The PDK used here is IHP SG13G2 with a modified .lib file: the timing, capacitance and power values were changed, while the .lef, .gds and wire RC files are unchanged. All results below are for the modified .lib, and differ from what the original PDK gives.

`src/rtl/result_store.sv`:
```
// Result capture buffer: collects producer words, then steps through them for display.
// Optional running sum of accepted words when RESULT_STORE_SUM_EN is defined.
module result_store #(
  parameter int unsigned DATA_W = 21,
  parameter int unsigned DEPTH  = 16,
  parameter int unsigned ADDR_W = 4
) (
  input  logic              clock,
  input  logic              reset,
  input  logic              wr_req,
  input  logic [DATA_W-1:0] wr_data,
  input  logic              done,
  input  logic              next_btn,
  input  logic              clear,
  output logic              mode,
  output logic [ADDR_W:0]   count,
  output logic              full,
  output logic              overflow,
  output logic [DATA_W-1:0] out_data,
  output logic [ADDR_W-1:0] out_index,
  output logic              out_valid
`ifdef RESULT_STORE_SUM_EN
  ,
  output logic [DATA_W+ADDR_W:0] sum
`endif
);

  localparam int unsigned CNT_W = ADDR_W + 1;
`ifdef RESULT_STORE_SUM_EN
  localparam int unsigned SUM_W = DATA_W + ADDR_W + 1;
`endif

  typedef enum logic {
    COLLECT = 1'b0,
    READOUT = 1'b1
  } state_t;

  state_t            state_q;
  state_t            state_d;
  logic [DATA_W-1:0] mem [DEPTH];
  logic [ADDR_W-1:0] wr_ptr_q;
  logic [ADDR_W-1:0] rd_ptr_q;
  logic              nb_q;

  logic              step_c;
  logic              accept_c;
  logic              drop_c;
  logic              wrap_c;
  logic              has_data_c;

  // Next-state and per-cycle qualifiers; clear dominates done and wr_req.
  always_comb begin
    state_d    = state_q;
    step_c     = next_btn & ~nb_q;
    has_data_c = (count != '0);
    accept_c   = (state_q == COLLECT) && wr_req && !full && !clear;
    drop_c     = (state_q == COLLECT) && wr_req && full && !clear;
    wrap_c     = ({1'b0, rd_ptr_q} == (count - CNT_W'(1)));
    if (clear) begin
      state_d = COLLECT;
    end else begin
      case (state_q)
        COLLECT: if (done) state_d = READOUT;
        READOUT: state_d = READOUT;
        default: state_d = COLLECT;
      endcase
    end
  end

  always_ff @(posedge clock) begin
    if (reset) state_q <= COLLECT;
    else       state_q <= state_d;
  end

  assign mode = (state_q == READOUT);

  // Storage array; contents are not cleared, only the pointers are.
  always_ff @(posedge clock) begin
    if (!reset && accept_c) mem[wr_ptr_q] <= wr_data;
  end

  // Pointers, occupancy, status flags and the registered display port.
  always_ff @(posedge clock) begin
    if (reset) begin
      wr_ptr_q  <= '0;
      rd_ptr_q  <= '0;
      count     <= '0;
      full      <= 1'b0;
      overflow  <= 1'b0;
      out_data  <= '0;
      out_index <= '0;
      out_valid <= 1'b0;
      nb_q      <= 1'b0;
    end else begin
      nb_q <= next_btn;
      if (clear) begin
        wr_ptr_q  <= '0;
        rd_ptr_q  <= '0;
        count     <= '0;
        full      <= 1'b0;
        overflow  <= 1'b0;
        out_data  <= '0;
        out_index <= '0;
        out_valid <= 1'b0;
      end else begin
        if (accept_c) begin
          wr_ptr_q <= wr_ptr_q + ADDR_W'(1);
          count    <= count + CNT_W'(1);
          full     <= (count == CNT_W'(DEPTH - 1));
        end
        if (drop_c) overflow <= 1'b1;

        // Stepping wraps at the stored word count, not at DEPTH.
        if ((state_q == COLLECT) && done) begin
          rd_ptr_q <= '0;
        end else if ((state_q == READOUT) && step_c && has_data_c) begin
          rd_ptr_q <= wrap_c ? '0 : rd_ptr_q + ADDR_W'(1);
        end

        if (state_q == READOUT) begin
          out_data  <= mem[rd_ptr_q];
          out_index <= rd_ptr_q;
          out_valid <= has_data_c;
        end else begin
          out_data  <= '0;
          out_index <= '0;
          out_valid <= 1'b0;
        end
      end
    end
  end

`ifdef RESULT_STORE_SUM_EN
  // Running total of accepted words only.
  always_ff @(posedge clock) begin
    if (reset || clear) sum <= '0;
    else if (accept_c)  sum <= sum + SUM_W'(wr_data);
  end
`endif

endmodule

```
`config.mk`:
```
export PLATFORM = ihp-sg13g2
export DESIGN_NAME = result_store
export DESIGN_NICKNAME = d
export VERILOG_FILES = /design/src/rtl/result_store.sv
export SDC_FILE = /design/constraint.sdc
export NUM_CORES = 1
export LEC_CHECK = 0
export BUFFER_PORTS_ARGS = -buffer_cell sg13g2_buf_4
export CORE_ASPECT_RATIO = 0.6
export CORE_MARGIN = 17
export CORE_UTILIZATION = 27
export CTS_CLUSTER_DIAMETER = 80
export DETAILED_ROUTE_END_ITERATION = 6
export LIB_FILES = /design/modified/sg13g2_stdcell_typ_1p20V_25C.lib
export PLACE_DENSITY = 0.39
export SYNTH_ARGS = -nofsm -noshare
export SYNTH_HDL_FRONTEND = slang
export SYNTH_SLANG_ARGS = --single-unit
export TNS_END_PERCENT = 20
```
`constraint.sdc`:
```
create_clock -name clock -period 4.3 [get_ports clock]
set_input_delay 1.29 -clock clock [delete_from_list [all_inputs] [get_ports clock]]
set_output_delay 1.29 -clock clock [all_outputs]
set_load 0.02 [all_outputs]
```
`ihp-sg13g2_excerpts/config.mk`:
```
# From ihp-sg13g2/config.mk (excerpt)
# A value set with ?= is a default, which the design's own settings replace.
export DONT_USE_CELLS += \
sg13g2_lgcp_1 \
sg13g2_sighold \
sg13g2_slgcp_1 \
sg13g2_dfrbp_2
export MIN_ROUTING_LAYER    ?= Metal2
export MAX_ROUTING_LAYER    ?= Metal5
```
`ihp-sg13g2_excerpts/tech.lef`:
```
# From ihp-sg13g2/lef/sg13g2_tech.lef (excerpt)
LAYER Metal2
  TYPE ROUTING ;
  DIRECTION VERTICAL ;
  PITCH 0.48 ;
  WIDTH 0.20 ;
END Metal2
LAYER Metal3
  TYPE ROUTING ;
  DIRECTION HORIZONTAL ;
  PITCH 0.42 ;
  WIDTH 0.20 ;
END Metal3
LAYER Metal4
  TYPE ROUTING ;
  DIRECTION VERTICAL ;
  PITCH 0.48 ;
  WIDTH 0.20 ;
END Metal4
LAYER Metal5
  TYPE ROUTING ;
  DIRECTION HORIZONTAL ;
  PITCH 0.42 ;
  WIDTH 0.20 ;
END Metal5
# From ihp-sg13g2/lef/sg13g2_stdcell.lef (excerpt)
SITE CoreSite
  CLASS CORE ;
  SIZE 0.48 BY 3.78 ;
END CoreSite
```
`ihp-sg13g2_excerpts/setRC.tcl`:
```
# From ihp-sg13g2/setRC.tcl (excerpt)
# Resistance in kohm and capacitance in pF, per um of wire. Final timing uses extracted values instead.
set_layer_rc -layer Metal2 -resistance 2.53519E-03 -capacitance 1.69121E-04
set_layer_rc -layer Metal3 -resistance 1.54329E-03 -capacitance 1.82832E-04
set_layer_rc -layer Metal4 -resistance 6.31424E-04 -capacitance 1.66454E-04
set_layer_rc -layer Metal5 -resistance 6.84051E-04 -capacitance 8.57431E-05
set_wire_rc -signal -resistance 2.07259E-03 -capacitance 1.73072E-04
set_wire_rc -clock -resistance 2.48603E-03 -capacitance 1.44812E-04
```
`ihp-sg13g2_excerpts/modified/cells.lib`:
```
/* Modified .lib (not the original IHP SG13G2 values) */
/* Excerpt of the modified library that the flow read. It holds, for a selection of cell families,
   the type with the most total area after synthesis of run 1. Some cells of the worst setup path
   after layout of run 1 are included. Some of that path's arcs have their delay table, with only
   the index points near the path's slews and loads. Of an arc's conditions, only those that set its
   delay on the path are kept. Further tables are examples, with their first few index points only.
   Other cells, attributes and tables are omitted. */
/* /design/modified/sg13g2_stdcell_typ_1p20V_25C.lib (modified) */
library (sg13g2_stdcell_typ_1p20V_25C) {
  delay_model : table_lookup;
  capacitive_load_unit (1,pf);
  leakage_power_unit : "1pW";
  time_unit : "1ns";
  voltage_unit : "1V";
  nom_voltage : 1.2;
  power_lut_template (POWER_7x7ds1) {
    variable_1 : input_transition_time;
    variable_2 : total_output_net_capacitance;
  }
  lu_table_template (TIMING_DELAY_7x7ds1) {
    variable_1 : input_net_transition;
    variable_2 : total_output_net_capacitance;
  }
  power_lut_template (passive_POWER_7x1ds1) {
    variable_1 : input_transition_time;
  }
  cell (sg13g2_a21oi_1) {
    area : 9.072;
    cell_leakage_power : 72.1205;
    pin (Y) {
      direction : "output";
      function : "!((A1*A2)+B1)";
      max_capacitance : 0.3;
      timing () {
        related_pin : "A1";
        timing_sense : negative_unate;
        timing_type : combinational;
        cell_rise (TIMING_DELAY_7x7ds1) {
          index_1 ("0.0186, 0.0966, 0.174");
          index_2 ("0.001, 0.0234");
          values ( \
            "0.0764636, 0.291286", \
            "0.118416, 0.344194", \
            "0.141381, 0.388677" \
          );
        }
      }
    }
    pin (A1) {
      direction : "input";
      capacitance : 0.00259197;
    }
    pin (A2) {
      direction : "input";
      capacitance : 0.00262256;
    }
    pin (B1) {
      direction : "input";
      capacitance : 0.00247533;
    }
  }
  cell (sg13g2_and2_1) {
    area : 9.072;
    cell_leakage_power : 78.4377;
    pin (X) {
      direction : "output";
      function : "(A*B)";
      max_capacitance : 0.3;
      timing () {
        related_pin : "A";
        timing_sense : positive_unate;
        timing_type : combinational;
        cell_rise (TIMING_DELAY_7x7ds1) {
          index_1 ("0.0186, 0.0966, 0.174");
          index_2 ("0.001, 0.0234");
          values ( \
            "0.101435, 0.206675", \
            "0.150685, 0.257415", \
            "0.183005, 0.290998" \
          );
        }
      }
    }
    pin (A) {
      direction : "input";
      capacitance : 0.00251713;
    }
    pin (B) {
      direction : "input";
      capacitance : 0.00251076;
    }
  }
  cell (sg13g2_buf_2) {
    area : 9.072;
    pin (X) {
      direction : "output";
      function : "A";
      max_capacitance : 0.6;
      timing () {
        related_pin : "A";
        timing_sense : positive_unate;
        timing_type : combinational;
        cell_rise (TIMING_DELAY_7x7ds1) {
          index_1 ("0.174, 0.3294, 0.6408");
          index_2 ("0.078, 0.1296, 0.216");
          values ( \
            "0.33024, 0.431746, 0.601238", \
            "0.384631, 0.485546, 0.654592", \
            "0.465819, 0.565724, 0.734307" \
          );
        }
      }
    }
    pin (A) {
      direction : "input";
      capacitance : 0.00214779;
    }
  }
  cell (sg13g2_buf_4) {
    area : 14.5152;
    pin (X) {
      direction : "output";
      function : "A";
      max_capacitance : 1.2;
      timing () {
        related_pin : "A";
        timing_sense : positive_unate;
        timing_type : combinational;
        cell_rise (TIMING_DELAY_7x7ds1) {
          index_1 ("0.0186, 0.0966");
          index_2 ("0.001, 0.0936, 0.156");
          values ( \
            "0.0999164, 0.206526, 0.268597", \
            "0.158712, 0.266989, 0.328737" \
          );
        }
      }
    }
    pin (A) {
      direction : "input";
      capacitance : 0.00303576;
    }
  }
  cell (sg13g2_buf_8) {
    area : 23.5872;
    cell_leakage_power : 401.76;
    pin (X) {
      direction : "output";
      function : "A";
      max_capacitance : 2.4;
      internal_power () {
        related_pin : "A";
        rise_power (POWER_7x7ds1) {
          index_1 ("0.0186, 0.0966");
          index_2 ("0.001, 0.1872");
          values ( \
            "0.0439181, 0.048941", \
            "0.043053, 0.0465286" \
          );
        }
      }
    }
    pin (A) {
      direction : "input";
      capacitance : 0.00702394;
    }
  }
  cell (sg13g2_dfrbpq_1) {
    area : 48.9888;
    cell_leakage_power : 245.048;
    pin (Q) {
      direction : "output";
      function : "IQ";
      max_capacitance : 0.3;
      timing () {
        related_pin : "CLK";
        timing_sense : non_unate;
        timing_type : rising_edge;
        cell_rise (TIMING_DELAY_7x7ds1) {
          index_1 ("0.0186, 0.0966, 0.174");
          index_2 ("0.001, 0.0234, 0.039");
          values ( \
            "0.248536, 0.352274, 0.421146", \
            "0.308274, 0.412926, 0.481983", \
            "0.349088, 0.453548, 0.522587" \
          );
        }
      }
    }
    pin (CLK) {
      direction : "input";
      capacitance : 0.00299125;
      internal_power () {
        rise_power (passive_POWER_7x1ds1) {
          index_1 ("0.0186, 0.0966, 0.174");
          values ( \
            "0.0124829, 0.0120464, 0.0120762" \
          );
        }
      }
    }
    pin (D) {
      direction : "input";
      capacitance : 0.00153319;
    }
    pin (RESET_B) {
      direction : "input";
      capacitance : 0.00549359;
    }
    ff (IQ,IQN) {
      clear : "RESET_B'";
      clocked_on : "CLK";
      next_state : "D";
    }
  }
  cell (sg13g2_inv_1) {
    area : 5.4432;
    cell_leakage_power : 47.2524;
    pin (Y) {
      direction : "output";
      function : "!(A)";
      max_capacitance : 0.3;
      timing () {
        related_pin : "A";
        timing_sense : negative_unate;
        timing_type : combinational;
        cell_rise (TIMING_DELAY_7x7ds1) {
          index_1 ("0.0186, 0.0966, 0.174");
          index_2 ("0.001, 0.0234, 0.039");
          values ( \
            "0.0252946, 0.104423, 0.157609", \
            "0.0489951, 0.156676, 0.211981", \
            "0.0608349, 0.198067, 0.259822" \
          );
        }
      }
    }
    pin (A) {
      direction : "input";
      capacitance : 0.00232263;
    }
  }
  cell (sg13g2_mux2_1) {
    area : 18.144;
    cell_leakage_power : 91.1454;
    pin (X) {
      direction : "output";
      function : "(!S*A0)+(S*A1)";
      max_capacitance : 0.3;
      timing () {
        related_pin : "S";
        timing_sense : negative_unate;
        timing_type : combinational;
        when : "(A0 * !A1)";
        cell_fall (TIMING_DELAY_7x7ds1) {
          index_1 ("0.174, 0.3294");
          index_2 ("0.001, 0.0234, 0.039");
          values ( \
            "0.316956, 0.425011, 0.484704", \
            "0.367002, 0.475211, 0.53474" \
          );
        }
      }
      internal_power () {
        related_pin : "S";
        rise_power (POWER_7x7ds1) {
          index_1 ("0.0186, 0.0966");
          index_2 ("0.001, 0.0234");
          values ( \
            "0.00862293, 0.0089845", \
            "0.00853616, 0.00887939" \
          );
        }
      }
    }
    pin (A0) {
      direction : "input";
      capacitance : 0.00264152;
    }
    pin (A1) {
      direction : "input";
      capacitance : 0.00274038;
    }
    pin (S) {
      direction : "input";
      capacitance : 0.00479779;
    }
  }
  cell (sg13g2_nand2b_1) {
    area : 9.072;
    cell_leakage_power : 46.3025;
    pin (Y) {
      direction : "output";
      function : "!(!A_N*B)";
      max_capacitance : 0.3;
    }
    pin (A_N) {
      direction : "input";
      capacitance : 0.00183859;
    }
    pin (B) {
      direction : "input";
      capacitance : 0.0024808;
    }
  }
  cell (sg13g2_nand3_1) {
    area : 9.072;
    pin (Y) {
      direction : "output";
      function : "!(A*B*C)";
      max_capacitance : 0.3;
      timing () {
        related_pin : "A";
        timing_sense : negative_unate;
        timing_type : combinational;
        cell_fall (TIMING_DELAY_7x7ds1) {
          index_1 ("0.0966, 0.174, 0.3294");
          index_2 ("0.0234, 0.039, 0.0648");
          values ( \
            "0.191031, 0.273393, 0.408889", \
            "0.22205, 0.306041, 0.441791", \
            "0.273862, 0.366189, 0.506756" \
          );
        }
      }
    }
    pin (A) {
      direction : "input";
      capacitance : 0.00236141;
    }
    pin (B) {
      direction : "input";
      capacitance : 0.00246778;
    }
    pin (C) {
      direction : "input";
      capacitance : 0.00244292;
    }
  }
  cell (sg13g2_nor2b_1) {
    area : 9.072;
    cell_leakage_power : 74.2471;
    pin (Y) {
      direction : "output";
      function : "!(A+!B_N)";
      max_capacitance : 0.3;
    }
    pin (A) {
      direction : "input";
      capacitance : 0.00251419;
    }
    pin (B_N) {
      direction : "input";
      capacitance : 0.0019487;
    }
  }
  cell (sg13g2_nor2b_2) {
    area : 12.7008;
    pin (Y) {
      direction : "output";
      function : "!(A+!B_N)";
      max_capacitance : 0.6;
      timing () {
        related_pin : "B_N";
        timing_sense : positive_unate;
        timing_type : combinational;
        cell_rise (TIMING_DELAY_7x7ds1) {
          index_1 ("0.0186, 0.0966, 0.174");
          index_2 ("0.001, 0.0468");
          values ( \
            "0.105267, 0.286736", \
            "0.156223, 0.33785", \
            "0.190052, 0.372742" \
          );
        }
      }
    }
    pin (A) {
      direction : "input";
      capacitance : 0.00487762;
    }
    pin (B_N) {
      direction : "input";
      capacitance : 0.0023052;
    }
  }
  cell (sg13g2_nor3_2) {
    area : 16.3296;
    pin (Y) {
      direction : "output";
      function : "!(A+B+C)";
      max_capacitance : 0.6;
      timing () {
        related_pin : "B";
        timing_sense : negative_unate;
        timing_type : combinational;
        cell_rise (TIMING_DELAY_7x7ds1) {
          index_1 ("0.0966, 0.174, 0.3294");
          index_2 ("0.0468, 0.078");
          values ( \
            "0.399974, 0.584615", \
            "0.435065, 0.620058", \
            "0.502066, 0.691586" \
          );
        }
      }
    }
    pin (A) {
      direction : "input";
      capacitance : 0.00495333;
    }
    pin (B) {
      direction : "input";
      capacitance : 0.00494655;
    }
    pin (C) {
      direction : "input";
      capacitance : 0.00479179;
    }
  }
  cell (sg13g2_o21ai_1) {
    area : 9.072;
    cell_leakage_power : 88.648;
    pin (Y) {
      direction : "output";
      function : "!((A1+A2)*B1)";
      max_capacitance : 0.3;
      timing () {
        related_pin : "A1";
        timing_sense : negative_unate;
        timing_type : combinational;
        cell_rise (TIMING_DELAY_7x7ds1) {
          index_1 ("0.0186, 0.0966");
          index_2 ("0.001, 0.0234");
          values ( \
            "0.0761993, 0.254935", \
            "0.108697, 0.291876" \
          );
        }
      }
    }
    pin (A1) {
      direction : "input";
      capacitance : 0.00421444;
    }
    pin (A2) {
      direction : "input";
      capacitance : 0.00417575;
    }
    pin (B1) {
      direction : "input";
      capacitance : 0.00401204;
    }
  }
  cell (sg13g2_or3_2) {
    area : 14.5152;
    cell_leakage_power : 93.7118;
    pin (X) {
      direction : "output";
      function : "(A+B+C)";
      max_capacitance : 0.6;
      timing () {
        related_pin : "A";
        timing_sense : positive_unate;
        timing_type : combinational;
        cell_rise (TIMING_DELAY_7x7ds1) {
          index_1 ("0.0186, 0.0966");
          index_2 ("0.001, 0.0468, 0.078");
          values ( \
            "0.0841496, 0.167382, 0.21702", \
            "0.133617, 0.217648, 0.267142" \
          );
        }
      }
    }
    pin (A) {
      direction : "input";
      capacitance : 0.00307697;
    }
    pin (B) {
      direction : "input";
      capacitance : 0.00300063;
    }
    pin (C) {
      direction : "input";
      capacitance : 0.00285208;
    }
  }
  cell (sg13g2_tiehi) {
    area : 7.2576;
    cell_leakage_power : 34.259;
    pin (L_HI) {
      direction : "output";
      function : "1";
    }
  }
  cell (sg13g2_xnor2_1) {
    area : 14.5152;
    cell_leakage_power : 116.86;
    pin (Y) {
      direction : "output";
      function : "!(A^B)";
      max_capacitance : 0.3;
      timing () {
        related_pin : "A";
        timing_sense : non_unate;
        timing_type : combinational;
        cell_rise (TIMING_DELAY_7x7ds1) {
          index_1 ("0.0186, 0.0966");
          index_2 ("0.001, 0.0234, 0.039");
          values ( \
            "0.0772425, 0.264709, 0.392413", \
            "0.116352, 0.310388, 0.438608" \
          );
        }
      }
    }
    pin (A) {
      direction : "input";
      capacitance : 0.00517205;
    }
    pin (B) {
      direction : "input";
      capacitance : 0.00468125;
    }
  }
}
```
Results with the modified .lib:
* After elaboration in Yosys (flattened, before gate mapping)
Memory sizes are Yosys's and may differ from the RTL's. A register that Yosys moved wholly into a read port is not among the register bits.
Index checks and enable logic that the tools add are counted.
** Word-level totals
- Output and inout bits :: 34
- Bits in latches :: 0
- Memories :: 1
- Memory bits (read-only) :: 0
- Word-level logic and storage cells :: 40
- Bits in writable memories :: 336
- Flip-flop bits (word level) :: 22
** Memories
- mem :: words 16, width 21, rd ports 1, clocked after Yosys merged registers in 1, wr ports 1, RTL line 40 : logic [DATA_W-1:0] mem [DEPTH];
** Operators by class
- Order comparisons :: 0
- Multipliers :: 0
- Mux-type cells :: 5
- Reductions and logical operators :: 16
- Div/mod/pow operators :: 0
- Eq/ne operators :: 2
- Bitwise logic cells :: 3
- Add/subtract/negate cells :: 4
- Shifts and indexed selects :: 0
** Operators by type and width (count)
- logical AND 1 bit :: 9
- adder 4 x 1 -> 4 bit (second input constant) :: 2
- OR reduction 3 bit :: 2
- adder 5 x 1 -> 5 bit (second input constant) :: 1
- equality test 4 x 5 -> 1 bit :: 1
- equality test 5 x 4 -> 1 bit (second input constant) :: 1
- nonzero test 5 bit :: 1
- subtractor 5 x 1 -> 5 bit (second input constant) :: 1
- 2-to-1 mux 4 bit :: 1
- logical NOT 1 bit :: 3
- 2-to-1 mux 1 bit :: 3
- inverter 1 bit :: 2
- one-hot mux 1 bit (2 select lines) :: 1
- OR reduction 2 bit :: 1
- bitwise AND 1 bit :: 1

* Depth between registers and ports, before layout
Gate-level depths: netlist of run 1.
- Depth in word-level cells :: 7
- Mapped depth :: 8
- Gate-level depth less buffers :: 4

* Least setup slack after synthesis of run 1
Ideal clock, no wire load.
- Path type :: in2reg
- From :: input wr_req
- To :: memory mem[9][0]
- Stages on the path :: 6
- Setup time :: 208 ps
- Arrival time :: 2416 ps
- Path slack :: 1676 ps
- Buffers on the path :: 2
- Path through :: nor2b_2 > nand3_1 > buf_2 > nor4_2 > buf_8 > mux2_1
** Between the ends
- Cells in the longest elaborated chain, start to end :: 6
** Ends and longest elaborated chain
- start: declaration :: RTL line 10 : input logic wr_req,
- logical AND 1 bit (3 in a row) :: RTL line 56 : accept_c = (state_q == COLLECT) && wr_req && !full && !clear;
- logical AND 1 bit :: RTL line 79 : if (!reset && accept_c) mem[wr_ptr_q] <= wr_data;
- 2-to-1 mux 1 bit :: RTL line 79
- 2-to-1 mux 1 bit (implied by the code) :: RTL line 79
- end: declaration :: RTL line 40
No other way between the ends.

* Worst setup path after layout of run 1
- From :: input wr_req
- To :: memory mem[7][12]
Same word-level chain as after synthesis.

* Cells and area after synthesis of run 1, for the excerpt's cell types
** Instances and area
- dfrbpq_1 :: count 379, area of all instances 18566.8 sq um
- mux2_1 :: count 357, area of all instances 6477.4 sq um
- buf_8 :: count 43, area of all instances 1014.2 sq um
- o21ai_1 :: count 30, area of all instances 272.2 sq um
- buf_4 :: count 18, area of all instances 261.3 sq um
- a21oi_1 :: count 27, area of all instances 244.9 sq um
- nand2b_1 :: count 23, area of all instances 208.7 sq um
- nor2b_1 :: count 23, area of all instances 208.7 sq um
- buf_2 :: count 14, area of all instances 127.0 sq um
- and2_1 :: count 13, area of all instances 117.9 sq um
- nand3_1 :: count 8, area of all instances 72.6 sq um
- nor3_2 :: count 4, area of all instances 65.3 sq um
- xnor2_1 :: count 4, area of all instances 58.1 sq um
- inv_1 :: count 9, area of all instances 49.0 sq um
- or3_2 :: count 2, area of all instances 29.0 sq um
- nor2b_2 :: count 1, area of all instances 12.7 sq um
- tiehi :: count 1, area of all instances 7.3 sq um
- other types (18) :: count 203, area of all instances 4412.6 sq um
- total :: count 1159, area of all instances 32205.6 sq um

* Worst setup path after layout of run 1, arc by arc
With extracted wires. A load is pins plus wire; the timer also models wire resistance, so a delay can differ from the table's value at that load.
** Start of the path
- Path type :: in2reg
- Arrival at the input port :: 1.2900 ns
** Arcs
- buf_4 :: timing arc A -> X, transitions rise -> rise, input wire delay 0.0001 ns, slew at the input 0.0002 ns, load capacitance 0.0053 pF, cell delay 0.0910 ns
- nor2b_2 :: timing arc B_N -> Y, transitions rise -> rise, input wire delay 0.0001 ns, slew at the input 0.0316 ns, load capacitance 0.0439 pF, cell delay 0.2827 ns
- nand3_1 :: timing arc A -> Y, transitions rise -> fall, input wire delay 0.0020 ns, slew at the input 0.2940 ns, load capacitance 0.0294 pF, cell delay 0.2965 ns
- nor3_2 :: timing arc B -> Y, transitions fall -> rise, input wire delay 0.0005 ns, slew at the input 0.2550 ns, load capacitance 0.0655 pF, cell delay 0.5818 ns
- buf_2 :: timing arc A -> X, transitions rise -> rise, input wire delay 0.0011 ns, slew at the input 0.5866 ns, load capacitance 0.0921 pF, cell delay 0.4768 ns
- mux2_1 :: timing arc S -> X, transitions rise -> fall, input wire delay 0.0036 ns, slew at the input 0.2754 ns, load capacitance 0.0059 pF, cell delay 0.3731 ns
** End of the path
- Arrival time :: 3.3992 ns
- Data required time :: 4.4986 ns
- Path slack :: 1.0994 ns

Results with the modified .lib:
==> results of run 1 <==
[routing by layer]
| layer | global-route usage, % | share of wire (%) | up-vias |
|---|---|---|---|
| Metal1 | - | - | 5233 |
| Metal2 | 12.0 | 45 | 4481 |
| Metal3 | 12.2 | 55 | 22 |
| Metal4 | 0 | 0.14 | 0 |
| Metal5 | 0 | 0 | - |
[path summary, 6_finish.rpt]
kind | to | slack (ns) | cells past startpoint
hold / removal | overflow | 0.52 | 2
setup / recovery | mem[7][12] | 1.10 | 6
setup reg to reg | out_data[7] | 1.57 | 7
hold reg to reg | overflow | 0.52 | 2
[cell families after synthesis]
logic type	synth area share, %
AOI/OAI and AO/OA	2.02
other	0.0225
xor gates and xnor gates	0.361
and+or+nand+nor	3.72
DFF	57.7
buffers and inverters	6.17
muxes	30.1
[cell usage in the layout, fill, tap and decap left out, types with 6 or more instances in the layout]
cell type / netlist / layout
buf_1: 55 / 133
inv_1: 9 / 9
nand3_1: 8 / 8
buf_16: 3 / 57
nand2_1: 6 / 6
nor2_1: 13 / 13
nor2b_1: 23 / 23
nand4_1: 6 / 6
tiehi: 1 / 379
mux2_1: 357 / 357
o21ai_1: 30 / 30
nand2b_1: 23 / 23
a21oi_1: 27 / 27
buf_4: 18 / 61
and2_1: 13 / 13
dfrbpq_1: 379 / 379
mux4_1: 84 / 84
buf_2: 14 / 15
[final cells by class]
class	instances	area (sq um)	share of cell area, %
Sequential cell	379	18600	49.3
Inverter	9	49.0	0.130
Antenna cell	1	5.44	0.0145
Tie cell	379	2750	7.31
Multi-Input combinational cell	637	11600	30.9
Clock buffer	60	2650	7.03
Timing Repair Buffer	208	1970	5.24
[worst min-delay path, stage by stage (launching register included)]
cell      delay (ns)
dfrbpq_1        0.30
a21oi_1         0.09
nor2_1          0.06
[flip-flops by register name (all words and copies together), names as in the netlist]
register   cells
mem          336
out_data      21
count          5
out_index      4
rd_ptr_q       4
wr_ptr_q       4
full           1
mode           1
nb_q           1
out_valid      1
overflow       1
[power by group through the flow]
stage               combinational, mW  clock [mW]  sequential [mW]
global placement                0.249           0             5.59
finish                          0.249        3.40             5.53
CTS                             0.250        3.46             5.52
floorplan                       0.188           0             5.58
detailed placement              0.248           0             5.59
global route                    0.281        3.59             5.53
==> flow_summary_export.csv, run 1 <==
group,metric,value,unit
power_and_ir_drop,sw_frac_of_total,13.3,%
clock_network,number_of_buffers_inserted_during_clock_tree_synthesis,57,
power_and_ir_drop,p_leak,3050,nW
synthesis,postSynthRegisterBits,379,
synthesis,yosys.area.top_type_share,57.7,%
route,drc,0,
sta,worst_hold_slack,0.516,ns
grt,grt_antenna_before_repair,0,
floorplan,initial_core_util,27.3,%
clock_network,clk_latency,0.41,ns
sta,timing.final.max_slew_violations,0,
synthesis,synth_area_leader,"dfrbpq_1",
cells_and_area,final.fill_count,7383,
floorplan,core.rowCount,70,
critical_path,worst-endpoint-arrival,3.40,ns
grt,wire_length_of_the_first_global_routing_pass,96000,um
power_and_ir_drop,pwr-share-comb,2.7,%
sta,period_share,74.4,%
cells_and_area,final-instance-count-excl-fill,1673,
grt,grt_pass1_vias,11312,
synthesis,synth-seq-area-share,57.7,%
critical_path,crit_type,"in -> reg",
clock_network,cts-htree-levels,3,
power_and_ir_drop,power_share_of_the_sequential_group,60.2,%
synthesis,syn-cell-area,32200,sq um
route,metal3RoutedLength,36700,um
clock_network,cts_sinks,379,
synthesis,synth.top_cells.by_area,"dfrbpq_1 58%, mux2_1 20%, mux4_1 9.9%",
job,maxCapViolations,0,
sta,fin_worst_skew,0.0117,ns
critical_path,worstPathCellList,"buf_4, nor2b_2, nand3_1, nor3_2, buf_2, mux2_1",
critical_path,worstSetupStartpoint,"wr_req",
route,detail_route.wl_per_cell,39.7,um
grt,grt_start_max_net_pins,9,
sta,totalNegativeSetupSlack,0,ns
route,dr.first_iter.drc_count,215,
power_and_ir_drop,power_density,244,nW/um^2
floorplan,tap_cells,0,
grt,grt_use_total,6.06,%
power_and_ir_drop,clock_power_share,37.1,%
placed_design,replace_congestion,0.446,
clock_network,clock_transition_time_at_the_flip_flop_clock_pins_of_the_worst_setup_and_hold_paths,0.04,ns
cells_and_area,layout_net_count,1698,
critical_path,kind_of_cell_adding_the_most_delay_to_the_critical_path,"simple AND/OR/NAND/NOR gates",
sta,drv_fanout,0,
clock_network,cts-root-buf,"buf_16",
clock_network,cts-root-to-sink-buffers,3,
clock_network,cts_tree,"built",
critical_path,crit_path_top_delay_cell,"nor3_2",
placed_design,dp.final_hpwl,48800,um
sta,final_period_minus_worst_setup_slack,3.20,ns
route,drt_wl_total,66500,um
clock_network,cts_setup_buffers,0,
route,vias_per_cell,5.82,
sta,tightest_slew,0.616,ns
floorplan,die_height,302,um
min_path,hold_path.startpoint,"overflow",
sta,setup_violations,0,
sta,achievable-frequency,312,MHz
route,dr_wl_metal4,91,um
grt,remaining_global_route_overflow,0,
outcome,outcome,"finished, final reports clean",
placed_design,post-place-cells,1612,
route,detail-route-antenna-nets,0,
critical_path,crit_path_max_fanout,8,
clock_network,post_cts.resized_instances,0,
floorplan,number_of_placed_i_o_pins,61,
critical_path,startpoint_of_the_most_critical_register_to_register_path,"rd_ptr_q[0]",
min_path,min-delay-path-class,"reg -> reg",
synthesis,synth_top_flop_cell,"dfrbpq_1",
floorplan,design.die.area,145000,sq um
power_and_ir_drop,ir_worst_vdd,0.00461,V
synthesis,most_frequent_cell_after_synthesis,"dfrbpq_1",
sta,finalWorstSetupSlack,1.10,ns
synthesis,synthTopCellsByCount,"379 x dfrbpq_1, 357 x mux2_1, 84 x mux4_1",
critical_path,max_stage_delay,0.58,ns
critical_path,crit_path_start_kind,"input port",
route,drt_pass1_iterations,4,
synthesis,syn-mean-instance-area,27.8,sq um
synthesis,synthCells,1159,
synthesis,synthesis.yosys.warnings,1,
cells_and_area,drive_gt1_share,8.97,%
sta,timing.max_slew.rel_slack,75.4,%
placed_design,pre_cts_slack,0.600,ns
sta,hold_violations,0,
critical_path,path_buf_inv,2,
floorplan,chipWidth,480,um
floorplan,core_region,118000,sq um
critical_path,critPathRequiredTime,4.50,ns
critical_path,critPathCaptureType,"flip-flop",
placed_design,place.port_buffers,60,
sta,grt_setup_unrepaired,"false",
route,vias,9736,
cells_and_area,layout.core_utilization,31.9,%
route,drt-metal2-wl,29700,um
synthesis,synth_cell_type_count,35,
clock_network,holdBufCountCts,0,
power_and_ir_drop,report.power.total,9.18,mW
cells_and_area,final_area,37600,sq um
power_and_ir_drop,total_switching_power,1.22,mW
power_and_ir_drop,internal_power,7.96,mW
cells_and_area,area_growth_syn_to_layout,16.9,%
placed_design,dpl_cell_area,35000,sq um
No activity file was read; power rests on OpenSTA's default activity.
==> inputs of run 2 (changes only) <==
clock period = 3.3 ns   (was 4.3 ns; I/O delays follow)
Results with the modified .lib:
==> run 2 against run 1 <==
Hold slack got worse by 0.028 ns. Worst setup slack got worse by 0.45 ns. Die area unchanged. Clock skew decreased by 0.0026 ns. Clock power increased by 31%. Cell count increased by 1.1%. Register-to-register slack got worse by 0.92 ns. Final area increased by 0.53%. Largest cell class unchanged. Highest routed layer is now Metal5.
==> flow_summary_export.csv, run 2 (synthesized netlist as in run 1, its figures left out) <==
group,metric,value,unit
grt,global_route.peak_usage_layer,"Metal3",
cells_and_area,layout_net_count,1718,
grt,grt_antenna_before_repair,0,
floorplan,number_of_placed_i_o_pins,61,
power_and_ir_drop,clock_power_share,37.2,%
clock_network,cts_sinks,379,
sta,final_period_minus_worst_setup_slack,2.65,ns
cells_and_area,num_antenna_cells,0,
cells_and_area,final-instance-count-excl-fill,1692,
clock_network,post_cts.resized_instances,0,
route,drc,0,
critical_path,crit_type,"reg -> reg",
grt,grt.metal4_usage,0,%
floorplan,die_height,302,um
critical_path,worstPathCellList,"buf_1, buf_1, mux4_1, nor2b_1, a21oi_1, o21ai_1",
cells_and_area,layout.core_utilization,32.1,%
sta,timing.max_slew.rel_slack,77.1,%
route,vias,9746,
power_and_ir_drop,sw_frac_of_total,13.3,%
min_path,min-delay-path-class,"reg -> reg",
sta,worst_hold_slack,0.488,ns
route,drt_wl_total,65000,um
power_and_ir_drop,total_switching_power,1.59,mW
power_and_ir_drop,pwr-share-comb,2.7,%
placed_design,pre_cts_slack,0.193,ns
critical_path,worstSetupStartpoint,"rd_ptr_q[1]",
route,detail-route-antenna-nets,0,
grt,wire_length_of_the_first_global_routing_pass,93200,um
critical_path,crit_path_start_kind,"flip-flop",
grt,grt_use_total,5.88,%
grt,grt_start_max_net_pins,9,
grt,remaining_global_route_overflow,0,
clock_network,cts-root-to-sink-buffers,3,
critical_path,cp_common_cell,"buf_1",
cells_and_area,top_register,"mem",
power_and_ir_drop,internal_power,10.4,mW
sta,achievable-frequency,378,MHz
critical_path,max_stage_delay,0.62,ns
route,vias_per_cell,5.76,
cells_and_area,layout.cells.most_common_list,"379 x dfrbpq_1, 379 x tiehi, 357 x mux2_1",
route,detail_route.wl_per_cell,38.4,um
placed_design,dp.final_hpwl,47600,um
power_and_ir_drop,power_share_of_the_sequential_group,60.2,%
sta,fin_worst_skew,0.00908,ns
clock_network,number_of_buffers_inserted_during_clock_tree_synthesis,57,
clock_network,holdBufCountCts,0,
cells_and_area,drive_gt1_share,10.8,%
clock_network,clock_transition_time_at_the_flip_flop_clock_pins_of_the_worst_setup_and_hold_paths,0.04,ns
critical_path,setup.worst_path.end,"out_data[12]",
sta,setup_violations,0,
critical_path,path_buf_inv,2,
floorplan,design.die.area,145000,sq um
floorplan,chipWidth,480,um
power_and_ir_drop,ir_worst_vdd,0.00291,V
grt,grt_pass1_vias,11152,
route,dr.first_iter.drc_count,299,
sta,period_share,80.2,%
critical_path,ff2ff_setup_slack,0.65,ns
placed_design,place.port_buffers,60,
placed_design,post-place-cells,1632,
floorplan,initial_core_util,27.3,%
route,drt_pass1_iterations,4,
sta,timing.final.max_slew_violations,0,
sta,totalNegativeSetupSlack,0,ns
critical_path,worst-endpoint-arrival,2.86,ns
grt,metal2_usage,11.6,%
clock_network,cts_setup_buffers,0,
critical_path,crit_path_top_delay_cell,"dfrbpq_1",
sta,hold_violations,0,
power_and_ir_drop,power_density,316,nW/um^2
cells_and_area,largest_registers,"mem x336, out_data x21, count x5",
critical_path,kind_of_cell_adding_the_most_delay_to_the_critical_path,"buffers and inverters",
sta,drv_fanout,0,
grt,global_route_metal3_usage,11.8,%
clock_network,cts-root-buf,"buf_16",
floorplan,tap_cells,0,
critical_path,rr_endpoint,"out_data[12]",
critical_path,worst_r2r_path_depth,6,
critical_path,startpoint_of_the_most_critical_register_to_register_path,"rd_ptr_q[1]",
clock_network,cts_tree,"built",
job,maxCapViolations,0,
cells_and_area,largest_register_ff_count,336,
floorplan,core.rowCount,70,
sta,grt_setup_unrepaired,"false",
outcome,outcome,"finished, final reports clean",
critical_path,critPathRequiredTime,3.51,ns
sta,tightest_slew,0.575,ns
placed_design,replace_congestion,0.445,
critical_path,critPathCaptureType,"flip-flop",
cells_and_area,area_growth_syn_to_layout,17.5,%
clock_network,cts-htree-levels,3,
power_and_ir_drop,p_leak,3040,nW
critical_path,cp.depth,6,
critical_path,crit_path_max_fanout,8,
clock_network,clk_latency,0.42,ns
floorplan,core_region,118000,sq um
sta,finalWorstSetupSlack,0.654,ns
[run 2: cell types whose count changed in the layout (fill, tap and decap cells not counted)]
cell       previous run  this run
buf_2                15        48
buf_1               133       120
antennanp             1         0
[run 2: stage by stage]
stage          cell area (sq um)  total power [mW]
2_1_floorplan              34900              7.52
3_5_place_dp               35200              7.60
3_3_place_gp               35200              7.60
6_report                   37800              12.0
5_1_grt                    37800              12.3
4_1_cts                    37800              12.0
[run 2: final cells by class]
class,instances,area [sq um]
clock buffer,60,2650
fill,7390,80000
inverter,9,49.0
multi-input combinational,637,11600
sequential,379,18600
tie,379,2750
timing repair buffer,228,2180
[run 2: worst min-delay path, delay by kind of cell, from the launching register on]
kind | cells | cell delay, ns
AND/OR/NAND/NOR | 1 | 0.05
AO/OA/AOI/OAI | 1 | 0.09
flip-flops | 1 | 0.30
[run 2: power by group through the flow]
stage                     logic (mW)  registers [mW]  clock network, mW
after floorplan                0.245            7.27                  0
after global placement         0.318            7.28                  0
after detailed placement       0.318            7.28                  0
after CTS                      0.320            7.20               4.52
after global routing           0.356            7.20               4.70
final                          0.319            7.20               4.45
[run 2: worst min-delay path by stage]
stage                           start           to  slack [ns]  cells after the start
after floorplan           mem[13][20]  mem[13][20]        0.50                      1
after global placement       overflow     overflow        0.46                      2
after detailed placement     overflow     overflow        0.48                      2
after CTS                    overflow     overflow        0.49                      2
after global routing         overflow     overflow        0.51                      2
final                        overflow     overflow        0.49                      2
[run 2: layer usage]
layer | wire length (um) | vias to the layer above
Metal1 | - | 5263
Metal2 | 29300 | 4461
Metal3 | 35600 | 14
Metal4 | 25 | 8
Metal5 | 24 | -
==> inputs of run 3 (changes only) <==
PLACE_DENSITY = 0.4   (was 0.39)
clock period = 2.4 ns   (was 3.3 ns; I/O delays follow)
Results with the modified .lib:
==> run 3 against run 2 <==
Clock power rose by 36%. Largest power group unchanged. Final area rose by 1.2%. Highest routed layer is now Metal4. Critical endpoint is now mem[13][13]. Die area did not move. Cell count rose by 2.9%. Sequential power rose by 38%. Clock skew rose by 0.0042 ns. Non-clock buffer count rose by 49.
==> flow_summary_export.csv, run 3 (synthesized netlist as in run 1, its figures left out) <==
group,metric,value,unit
route,dr.first_iter.drc_count,267,
grt,grt_pass1_vias,11441,
sta,grt_setup_unrepaired,"false",
clock_network,clock_transition_time_at_the_flip_flop_clock_pins_of_the_worst_setup_and_hold_paths,0.04,ns
sta,fin_worst_skew,0.0132,ns
floorplan,die_height,302,um
route,drt_pass1_iterations,4,
route,detail-route-antenna-nets,0,
critical_path,critPathCaptureType,"flip-flop",
sta,drv_fanout,0,
grt,grt_antenna_before_repair,0,
floorplan,initial_core_util,27.3,%
cells_and_area,layout_net_count,1767,
power_and_ir_drop,ir_worst_vdd,0.00475,V
critical_path,worst-endpoint-arrival,2.51,ns
placed_design,replace_congestion,0.444,
critical_path,max_stage_delay,0.38,ns
cells_and_area,area_growth_syn_to_layout,18.9,%
route,detail_route.wl_per_cell,37.5,um
cells_and_area,final.fill_count,7444,
clock_network,cts_sinks,379,
route,vias_per_cell,5.65,
cells_and_area,num_antenna_cells,0,
clock_network,cts-root-to-sink-buffers,3,
sta,period_share,96.0,%
floorplan,core.rowCount,70,
clock_network,cts_tree,"built",
grt,grt_start_max_net_pins,9,
critical_path,crit_path_top_delay_cell,"nor3_2",
critical_path,worstPathCellList,"buf_4, nor2b_2, nand3_1, nor3_2, buf_4, buf_2, mux2_1",
cells_and_area,top_register,"mem",
route,vias,9842,
power_and_ir_drop,report.power.total,16.4,mW
min_path,min-delay-path-class,"reg -> reg",
grt,wire_length_of_the_first_global_routing_pass,94000,um
grt,remaining_global_route_overflow,0,
sta,setup_violations,0,
route,drc,0,
sta,achievable-frequency,434,MHz
sta,timing.final.max_slew_violations,0,
sta,final_period_minus_worst_setup_slack,2.30,ns
cells_and_area,largest_registers,"mem x336, out_data x21, count x5",
cells_and_area,layout.cells.most_common_list,"379 x tiehi, 378 x dfrbpq_1, 357 x mux2_1",
floorplan,chipWidth,480,um
critical_path,cp_common_cell,"buf_4",
grt,grt_use_total,5.88,%
power_and_ir_drop,p_leak,3020,nW
route,drt_wl_total,65300,um
power_and_ir_drop,power_density,428,nW/um^2
cells_and_area,largest_register_ff_count,336,
floorplan,design.die.area,145000,sq um
clock_network,clk_latency,0.41,ns
placed_design,place.port_buffers,60,
sta,tightest_slew,0.520,ns
critical_path,crit_path_max_fanout,7,
floorplan,number_of_placed_i_o_pins,61,
clock_network,cts-htree-levels,3,
cells_and_area,drive_gt1_share,12.8,%
critical_path,crit_type,"in -> reg",
outcome,outcome,"finished, final reports clean",
cells_and_area,final-instance-count-excl-fill,1741,
clock_network,cts-root-buf,"buf_16",
cells_and_area,layout_commonest_cell,"tiehi",
placed_design,dp.final_hpwl,48800,um
job,maxCapViolations,0,
placed_design,post-place-cells,1681,
sta,totalNegativeSetupSlack,0,ns
sta,hold_violations,0,
floorplan,core_region,118000,sq um
critical_path,crit_path_start_kind,"input port",
critical_path,critPathRequiredTime,2.61,ns
sta,timing.max_slew.rel_slack,79.2,%
floorplan,tap_cells,0,
clock_network,number_of_buffers_inserted_during_clock_tree_synthesis,57,
-- run 3: where the power goes --
group	switching [mW]	internal, mW	total, mW
combinational	0.228	0.228	0.455
clock	1.90	4.14	6.04
sequential	0.0471	9.85	9.90
-- run 3: critical path: cells and delay by family --
kind	cells	cell delay, ns
and+or+nand+nor	3	0.88
muxes	1	0.27
buffers and inverters	3	0.64
-- run 3: stage by stage --
step / worst slack [ns] / hold WS [ns] / util [%] / area (sq um)
global placement: -0.399 / 0.451 / 30.2 / 35600
global route: 0.000639 / 0.472 / 32.5 / 38300
floorplan: 0.346 / 0.498 / - / 34900
detailed placement: -0.394 / 0.457 / 30.2 / 35600
finish: 0.0956 / 0.476 / 32.5 / 38300
CTS: 0.0135 / 0.473 / 32.4 / 38200
-- run 3: metal layers --
layer,global-route usage [%],routed length [um],share of wire (%)
Metal2,11.6,29300,45
Metal3,11.8,35700,55
Metal5,0,0,0
Metal4,0,221,0.34
-- run 3: path summary, 6_finish.rpt --
check / slack (ns) / end / cells after the start / start
setup / recovery: 0.1 / mem[13][13] / 7 / wr_req
hold / removal: 0.48 / overflow / 2 / overflow
setup reg to reg: 0.19 / mem[3][16] / 7 / wr_ptr_q[0]
hold reg to reg: 0.48 / overflow / 2 / overflow
-- run 3: area by class of cell --
type / instances / area (sq um) / area share [%]
multi-input cells: 637 / 11600 / 30.4
clock inverters: 1 / 10.9 / 0.0284
clock buffers: 59 / 2610 / 6.83
flip-flops and latches: 379 / 18600 / 48.5
repair buffers: 277 / 2640 / 6.89
tie cells: 379 / 2750 / 7.19
inverters: 9 / 49.0 / 0.128
-- run 3: repair_timing --
action / CTS / global route
setup endpoints to repair: 0 / 25
hold buffers: 0 / 0
resized for setup: 0 / 13
setup buffers: 0 / 0
